[src/rtl/johnson_monitor.sv]
// ---------------------------------------------------------------------------
// johnson_monitor
//
// Downstream consumer of a 3-bit Johnson counter. Samples the counter's code
// on the rising edge, decodes it into a registered one-hot 6-phase output and
// a phase index, checks every step against the legal Johnson sequence, flags
// illegal codes and sequence errors, asserts lock after LOCK_COUNT
// consecutive valid steps and counts completed revolutions (5 -> 0 steps).
//
// Parameters:
//   LOCK_COUNT   consecutive valid steps needed for o_locked (1..15)
//   REV_W        width of the revolution counter
//
// Ports:
//   i_clk        clock, all state updates on the rising edge
//   i_rst        synchronous active-high reset
//   i_q          Johnson code from the counter (bit 2 = first stage)
//   i_clr_err    clears sticky o_seq_err (a same-edge error wins)
//   o_phase      one-hot decoded phase, bit n = phase n, 0 on illegal code
//   o_phase_idx  phase index 0..5, 7 on illegal code
//   o_illegal    current sample is an illegal code (010 or 101)
//   o_seq_err    sticky: illegal code or bad step since last clear
//   o_locked     LOCK_COUNT consecutive valid steps seen
//   o_rev_cnt    completed revolutions, modulo 2^REV_W
//   o_rev_pulse  one-cycle pulse on each completed revolution
// ---------------------------------------------------------------------------
module johnson_monitor #(
    parameter int unsigned LOCK_COUNT = 6,
    parameter int unsigned REV_W      = 8
) (
    input  logic             i_clk,
    input  logic             i_rst,
    input  logic [2:0]       i_q,
    input  logic             i_clr_err,
    output logic [5:0]       o_phase,
    output logic [2:0]       o_phase_idx,
    output logic             o_illegal,
    output logic             o_seq_err,
    output logic             o_locked,
    output logic [REV_W-1:0] o_rev_cnt,
    output logic             o_rev_pulse
);

    localparam logic [3:0] LOCK_MAX = 4'(LOCK_COUNT);
    localparam logic [2:0] IDX_BAD  = 3'd7;

    typedef enum logic [1:0] {
        S_INIT,
        S_ACQ,
        S_LOCK
    } state_t;

    state_t     state;
    state_t     state_next;
    logic [3:0] good_cnt;
    logic [3:0] good_next;
    logic [2:0] r_prev;

    logic [2:0] cur_idx;
    logic [2:0] prev_idx;
    logic [2:0] prev_succ;
    logic       cur_legal;
    logic       prev_legal;
    logic       valid_step;
    logic       err_event;
    logic       rev_step;

    logic [5:0]       phase_next;
    logic [2:0]       idx_next;
    logic             illegal_next;
    logic             seq_err_next;
    logic             locked_next;
    logic [REV_W-1:0] rev_cnt_next;
    logic             rev_pulse_next;

    function automatic logic [2:0] decode(input logic [2:0] q);
        case (q)
            3'b000:  decode = 3'd0;
            3'b100:  decode = 3'd1;
            3'b110:  decode = 3'd2;
            3'b111:  decode = 3'd3;
            3'b011:  decode = 3'd4;
            3'b001:  decode = 3'd5;
            default: decode = IDX_BAD;
        endcase
    endfunction

    // Step classification against the previous sample
    always_comb begin
        cur_idx    = decode(i_q);
        prev_idx   = decode(r_prev);
        cur_legal  = (cur_idx != IDX_BAD);
        prev_legal = (prev_idx != IDX_BAD);
        prev_succ  = (prev_idx == 3'd5) ? 3'd0 : prev_idx + 3'd1;
        valid_step = prev_legal && cur_legal && (cur_idx == prev_succ);
    end

    // State register
    always_ff @(posedge i_clk) begin
        if (i_rst) begin
            state       <= S_INIT;
            good_cnt    <= '0;
            r_prev      <= '0;
            o_phase     <= '0;
            o_phase_idx <= '0;
            o_illegal   <= 1'b0;
            o_seq_err   <= 1'b0;
            o_locked    <= 1'b0;
            o_rev_cnt   <= '0;
            o_rev_pulse <= 1'b0;
        end else begin
            state       <= state_next;
            good_cnt    <= good_next;
            r_prev      <= i_q;
            o_phase     <= phase_next;
            o_phase_idx <= idx_next;
            o_illegal   <= illegal_next;
            o_seq_err   <= seq_err_next;
            o_locked    <= locked_next;
            o_rev_cnt   <= rev_cnt_next;
            o_rev_pulse <= rev_pulse_next;
        end
    end

    // Next-state logic; err_event marks any illegal code or bad step
    always_comb begin
        state_next = state;
        good_next  = good_cnt;
        err_event  = 1'b0;
        case (state)
            S_INIT: begin
                // No valid previous sample yet, so no step check here
                if (cur_legal) begin
                    state_next = S_ACQ;
                    good_next  = '0;
                end else begin
                    err_event = 1'b1;
                end
            end
            S_ACQ: begin
                if (!cur_legal) begin
                    state_next = S_INIT;
                    good_next  = '0;
                    err_event  = 1'b1;
                end else if (valid_step) begin
                    if (good_cnt + 4'd1 >= LOCK_MAX) begin
                        good_next  = LOCK_MAX;
                        state_next = S_LOCK;
                    end else begin
                        good_next = good_cnt + 4'd1;
                    end
                end else begin
                    good_next = '0;
                    err_event = 1'b1;
                end
            end
            S_LOCK: begin
                if (!cur_legal) begin
                    state_next = S_INIT;
                    good_next  = '0;
                    err_event  = 1'b1;
                end else if (!valid_step) begin
                    state_next = S_ACQ;
                    good_next  = '0;
                    err_event  = 1'b1;
                end
            end
            default: begin
                state_next = S_INIT;
                good_next  = '0;
            end
        endcase
    end

    // Next values of the registered outputs
    always_comb begin
        // A valid step out of phase 5 necessarily lands on phase 0
        rev_step       = valid_step && (state != S_INIT) && (prev_idx == 3'd5);
        phase_next     = cur_legal ? (6'd1 << cur_idx) : '0;
        idx_next       = cur_idx;
        illegal_next   = !cur_legal;
        seq_err_next   = err_event | (o_seq_err & ~i_clr_err);
        locked_next    = (state_next == S_LOCK);
        rev_cnt_next   = rev_step ? o_rev_cnt + REV_W'(1) : o_rev_cnt;
        rev_pulse_next = rev_step;
    end

endmodule

[config.mk]
export PLATFORM = asap7
export DESIGN_NAME = johnson_monitor
export DESIGN_NICKNAME = d
export VERILOG_FILES = /design/src/rtl/johnson_monitor.sv
export SDC_FILE = /design/constraint.sdc
export NUM_CORES = 1
export LEC_CHECK = 0
export BUFFER_PORTS_ARGS = -buffer_cell BUFx2_ASAP7_75t_R
export CORE_MARGIN = 2
export CORE_UTILIZATION = 40
export CORNER = BC
export DETAILED_ROUTE_END_ITERATION = 6
export GPL_TIMING_DRIVEN = 0
export PLACE_DENSITY = 0.68
export SYNTH_ARGS = -nofsm -noshare
export SYNTH_HDL_FRONTEND = slang
export SYNTH_SLANG_ARGS = --single-unit
[constraint.sdc]
# times in ps, capacitances in fF
create_clock -name i_clk -period 490 [get_ports i_clk]
set_input_delay 24.5 -clock i_clk [delete_from_list [all_inputs] [get_ports i_clk]]
set_output_delay 24.5 -clock i_clk [all_outputs]
set_load 0.5 [all_outputs]
# Word level (Yosys, flattened, before mapping)
# Cells that the tools add are included.
[op_classes]
n_addsub = 3
magnitude_cmp = 1
eq_ne = 19
shift = 1
mux = 21
n_bitwise = 4
reduce_logical = 12
[ops]
columns = ["operator", "count"]
rows = [
  ["$pmux W3 S6", 2],
  ["$mux W4", 6],
  ["$eq A3 B3 Y1 const B", 7],
  ["$mux W2", 6],
  ["$pmux W4 S3", 1],
  ["$ne A3 B3 Y1 const B", 3],
  ["$add A8 B1 Y8 const B", 1],
  ["$eq A3 B1 Y1 const B", 2],
  ["$eq A3 B2 Y1 const B", 2],
  ["$logic_not A3 Y1", 2],
  ["$pmux W2 S3", 1],
  ["$shl A1 B3 Y6 const A", 1],
  ["$add A4 B1 Y4 const B", 1],
  ["$eq A2 B2 Y1 const B", 2],
  ["$ge A4 B3 Y1 const B", 1],
  ["$logic_and A1 B1 Y1", 4],
  ["$reduce_or A2 Y1", 2],
  ["$add A3 B1 Y3 const B", 1],
  ["$eq A3 B3 Y1", 1],
  ["$mux W1", 3],
  ["$mux W3", 1],
  ["$eq A2 B1 Y1 const B", 1],
  ["$logic_not A2 Y1", 1],
  ["$ne A2 B2 Y1 const B", 1],
  ["other kinds (7)", 8],
]
[word_totals]
regBits = 30
input_bits = 6
output_inout_bits = 21
word_cells = 71

# Depth between registers and ports, before layout
[depth]
word_depth = 10
mapped_depth = 8
mapped_depth_nobuf = 6

# Least setup slack after synthesis
# No wires, ideal clock.
[synth_path]
path_type = "reg2reg"
startpoint = "register r_prev[1]"
endpoint = "register o_rev_cnt[0]"
arrival_time_ps = 165.3
required_time_ps = 475.1
slack_ps = 309.8
stages_incl_launch_ff = 8
synth_period_minus_slack_ps = 180.2
cell_sequence = "DFFHQNx1 INVx1 AND5x1 AO21x1 BUFx6f OAI21x1 XNOR2x1 AND2x4"
[synth_between]
elab_chain_cells = 8
elab_cells_between_ends = 16
[synth_rtl]
columns = ["item", "line", "text"]
rows = [
  ["from (decl)", "57", "logic [2:0] r_prev;"],
  ["from (signal assigned)", "114", "r_prev <= i_q;"],
  ["$eq A3 B1 Y1, or another cell as far along", "77", "case (q)"],
  ["$pmux W3 S6 *", "77", ""],
  ["$add A3 B1 Y3 / $eq A3 B3 Y1 (equally long branches)", "94, 178", ""],
  ["$mux W3", "94", "prev_succ = (prev_idx == 3'd5) ? 3'd0 : prev_idx + 3'd1;"],
  ["$eq A3 B3 Y1", "95", "valid_step = prev_legal && cur_legal && (cur_idx == prev_succ);"],
  ["$logic_and A1 B1 Y1", "95", ""],
  ["$logic_and A1 B1 Y1", "178", "rev_step = valid_step && (state != S_INIT) && (prev_idx == 3'd5);"],
  ["$logic_and A1 B1 Y1 *", "178", ""],
  ["to (signal assigned)", "120", "o_rev_cnt <= rev_cnt_next;"],
  ["to (decl)", "40", "output logic [REV_W-1:0] o_rev_cnt,"],
]
# Every way passes the cells marked *; elsewhere a longest branch is shown, timed or not.
# A chain may end at the register's enable or synchronous reset.

# Worst setup path in the final report
[layout_path]
startpoint = "register r_prev[1]"
endpoint = "register good_cnt[0]"
[layout_between]
elab_chain_cells = 9
elab_cells_between_ends = 19
[layout_rtl]
columns = ["item", "line", "text"]
rows = [
  ["$eq A3 B1 Y1, or another cell as far along", "77", ""],
  ["$pmux W3 S6 *", "77", ""],
  ["$add A3 B1 Y3 / $eq A3 B3 Y1 (equally long branches)", "94", ""],
  ["$mux W3", "94", ""],
  ["$eq A3 B3 Y1", "95", ""],
  ["$logic_and A1 B1 Y1 *", "95", ""],
  ["$mux W4", "145", "end else if (valid_step) begin"],
  ["$mux W4", "141", "if (!cur_legal) begin"],
  ["$pmux W4 S3", "130", "case (state)"],
  ["to (signal assigned)", "113", "good_cnt <= good_next;"],
  ["to (decl)", "55", "logic [3:0] good_cnt;"],
]
# Marked as above.

==> reports/qor_table.md <==
| Quantity | Value | Unit |
|:---|:---|:---|
| Cell-by-cell listing of the critical path | INVx1 > AND5x1 > AO21x1 > BUFx6f > NOR2x2 > OR5x1 > AOI21x1 | - |
| Floorplan die width | 11.1 | um |
| Endpoint class of the critical path | register | - |
| CTS sink count | 28 | - |
| Buffer cell driving the clock tree root | BUFx2_ASAP7_75t_R | - |
| DRT M2 WL | 131 | um |
| Clock period minus final worst setup slack | 189 | ps |
| Flops & latches, synth | 28 | - |
| Asr flop ratio synth | 0 | - |
| Critical path type | register to register | - |
| Drt first-iter violations | 21 | - |
| Remaining design rule violation count | 0 | - |
| Cells resized by post-CTS repair | 0 | - |
| Hold Crit Class | input port to register | - |
| Unrepaired setup endpoints after global routing | false | - |
| WL M3 | 175 | um |
| First-pass GRT wire length | 594 | um |
| Via count | 1343 | - |
| Number of setup buffers added after CTS | 0 | - |
| Number of placement rows | 25 | - |
| Crit-path slowest cell | DFFHQNx1_ASAP7_75t_R | - |
| Result of the run | finished, final reports clean | - |
| Instance count of the mapped netlist | 156 | - |
| Final HPWL from detailed placement | 284 | um |
| Worst skew pair latency | 37 | ps |
| Final clock period utilization by the worst path | 0.385 | - |
| Most common cell after layout, fill and taps aside | INVx1_ASAP7_75t_R | - |
| WP data arrival | 216 | ps |
| Vias per Instance | 5.74 | - |
| Cell depth of the worst hold path | 2 | - |
| Total wirelength of the detailed-routed design | 360 | um |
| Share of final-layout standard cells stronger than drive strength 1 | 0.397 | - |
| Max-Cap Viols | 0 | - |
| Post-synthesis net count | 162 | - |
| TritonCTS clock tree | done | - |
| Post-synthesis to final-layout area growth | 17.2 | % |
| Power density relative to cell area | 6080 | nW/um2 |
| Area of the core | 47.4 | um2 |
| Largest stage delay on the critical path | 46 | ps |
| Clk pin slew, worst setup/hold paths | 33 | ps |
| Starting utilization of the core area | 0.429 | - |
| Family with the most delay on the worst path | simple AND/OR/NAND/NOR gates | - |
| Crit path max fanout | 7 | - |
| Remaining global-route overflow | 0 | - |
| Number of unique standard cell types used by synthesis | 31 | - |
| Number of CTS-inserted buffers | 3 | - |
| DR WL/cell | 1.54 | um |
| Leakage power of the design | 14.7 | nW |
| Peak Freq | 5300 | MHz |
| Maximum vdd ir drop | 1430 | uV |
| Length of routed M4 wiring | 30 | um |
| I/O Buffers | 25 | - |
| Commonest cells after routing, fill and taps aside | INVx1_ASAP7_75t_R (31), BUFx2_ASAP7_75t_R (30), DFFHQNx1_ASAP7_75t_R (28) | - |
| H-Tree Depth | 1 | - |
| Chip Height | 11.1 | um |
| Clock buffer depth | 2 | - |
| Commonest register cell after synthesis | DFFHQNx1_ASAP7_75t_R | - |
| Post-layout net count | 192 | - |
| Worst reg2reg path depth | 7 | - |
| Final hold vios | 0 | - |
| Worst max-slew margin expressed relative to the limit | 0.834 | - |
| Measured slew at the worst slew-check pin | 53.0 | ps |
| Sort of element at the start of the critical path | register | - |
| Antenna diode count | 0 | - |
| Number of buffers added to fix hold violations after cts | 0 | - |
| Top-level I/O count | 27 | - |
| Combined buffer and inverter count along the critical path | 2 | - |
| Number of filler cells placed in the layout | 256 | - |
| Global-route usage over all layers | 0.0368 | - |
| Proportion of synthesized chip area in sequential cells | 0.402 | - |
| Ys Warns | 1 | - |
| Clock tree skew after final layout | 2.87 | ps |
| Post-Syn Area per Cell | 0.130 | um2 |
| Post-Route Hold Slack | 2.39 | ps |
| Routability Congestion | 0.518 | - |
| Vias in the first global route | 1327 | - |
| Pins Over Slew Limit | 0 | - |
| Crit path depth | 7 | - |
| Largest net degree at the start of global routing | 15 | - |
| Post-Syn Area | 20.3 | um2 |
| Number of setup violations in the final report | 0 | - |
| Final sum of negative setup slack | 0 | ps |
| Required time at the worst-slack endpoint | 517 | ps |
| Antenna-violating nets left | 0 | - |
| Number of search-and-repair iterations in the first detailed-routing pass | 2 | - |
| Overall die area | 124 | um2 |
| Final standard cell utilization of the core | 0.502 | - |
-- power by group --
group | internal, mW | switching, mW
logic | 0.0110 | 0.0105
registers | 0.0880 | 0.00157
clock network | 0.00847 | 0.0252
-- layout make-up --
cell class | count | area, um2 | area share
Multi-Input combinational cell | 88 | 9.75 | 0.410
Clock buffer | 3 | 0.219 | 0.00919
Timing Repair Buffer | 25 | 1.82 | 0.0765
Buffer | 8 | 0.962 | 0.0404
Tap cell | 50 | 1.46 | 0.0612
Sequential cell | 28 | 8.16 | 0.343
Inverter | 32 | 1.43 | 0.0600
-- logic make-up (layout without fill, tap and decap cells) --
family                 after synthesis  in the layout  synth area share
flip-flops                          28             28             0.402
AO/OA/AOI/OAI                       28             28             0.166
XOR/XNOR                             6              6            0.0495
buffers and inverters               40             68             0.118
AND/OR/NAND/NOR                     54             54             0.265
-- metrics by stage --
stage          std cells  instance area [um2]  worst slack (ps)  power, mW
2_1_floorplan        156                 20.3               310      0.110
3_3_place_gp         231                 23.6               297      0.114
3_5_place_dp         231                 23.6               297      0.115
4_1_cts              234                 23.8               302      0.145
5_1_grt              234                 23.8               298      0.149
6_report             234                 23.8               301      0.145
-- worst register-to-register path: cells and delay by family (launching register included) --
| family | cells | stage delay, ps |
|---|---|---|
| simple gates | 3 | 75 |
| flops | 1 | 45 |
| buf+inv | 2 | 34 |
| compound gates | 2 | 24 |
-- registers in the layout, summed over array words and instances, names as in the netlist --
name,cells
o_rev_pulse,1
state,1
o_phase,6
o_phase_idx,3
o_rev_cnt,8
o_locked,1
r_prev,3
good_cnt,3
o_illegal,1
o_seq_err,1
-- synth_stat cells, types with 2 or more instances --
cell type             instances  area [um2]
INVx1_ASAP7_75t_R            31        1.36
DFFHQNx1_ASAP7_75t_R         28        8.16
AND2x2_ASAP7_75t_R           10       0.875
AND3x1_ASAP7_75t_R            9       0.787
NOR2x1_ASAP7_75t_R            9       0.787
OAI21x1_ASAP7_75t_R           8       0.933
OA21x2_ASAP7_75t_R            7       0.714
OA211x2_ASAP7_75t_R           6       0.700
OR3x1_ASAP7_75t_R             6       0.525
BUFx6f_ASAP7_75t_R            5       0.729
AO21x1_ASAP7_75t_R            3       0.262
OR4x1_ASAP7_75t_R             3       0.306
XNOR2x1_ASAP7_75t_R           3       0.525
AND2x4_ASAP7_75t_R            2       0.292
AND3x2_ASAP7_75t_R            2       0.204
AND4x1_ASAP7_75t_R            2       0.204
BUFx2_ASAP7_75t_R             2       0.146
NAND2x1_ASAP7_75t_R           2       0.175
NOR2x2_ASAP7_75t_R            2       0.292
NOR3x1_ASAP7_75t_R            2       0.321
OA31x2_ASAP7_75t_R            2       0.437
OR5x1_ASAP7_75t_R             2       0.233
XNOR2x2_ASAP7_75t_R           2       0.321
-- metal layers --
layer,vias to the layer above,track usage,share of wire
M3,60,0.0759,0.49
M5,0,0.0177,0.061
M6,0,0,0
M4,24,0.0178,0.083
M2,705,0.0676,0.36
M7,-,0,0
M1,554,-,-
-- final timing paths --
| path | slack [ps] | end | start |
|---|---|---|---|
| min | 2 | good_cnt[0] | i_rst |
| min reg2reg | 48 | good_cnt[2] | good_cnt[2] |
| max | 301 | good_cnt[0] | r_prev[1] |
| max reg2reg | 301 | good_cnt[0] | r_prev[1] |
Note: power is estimated with default switching activity, not from simulation.
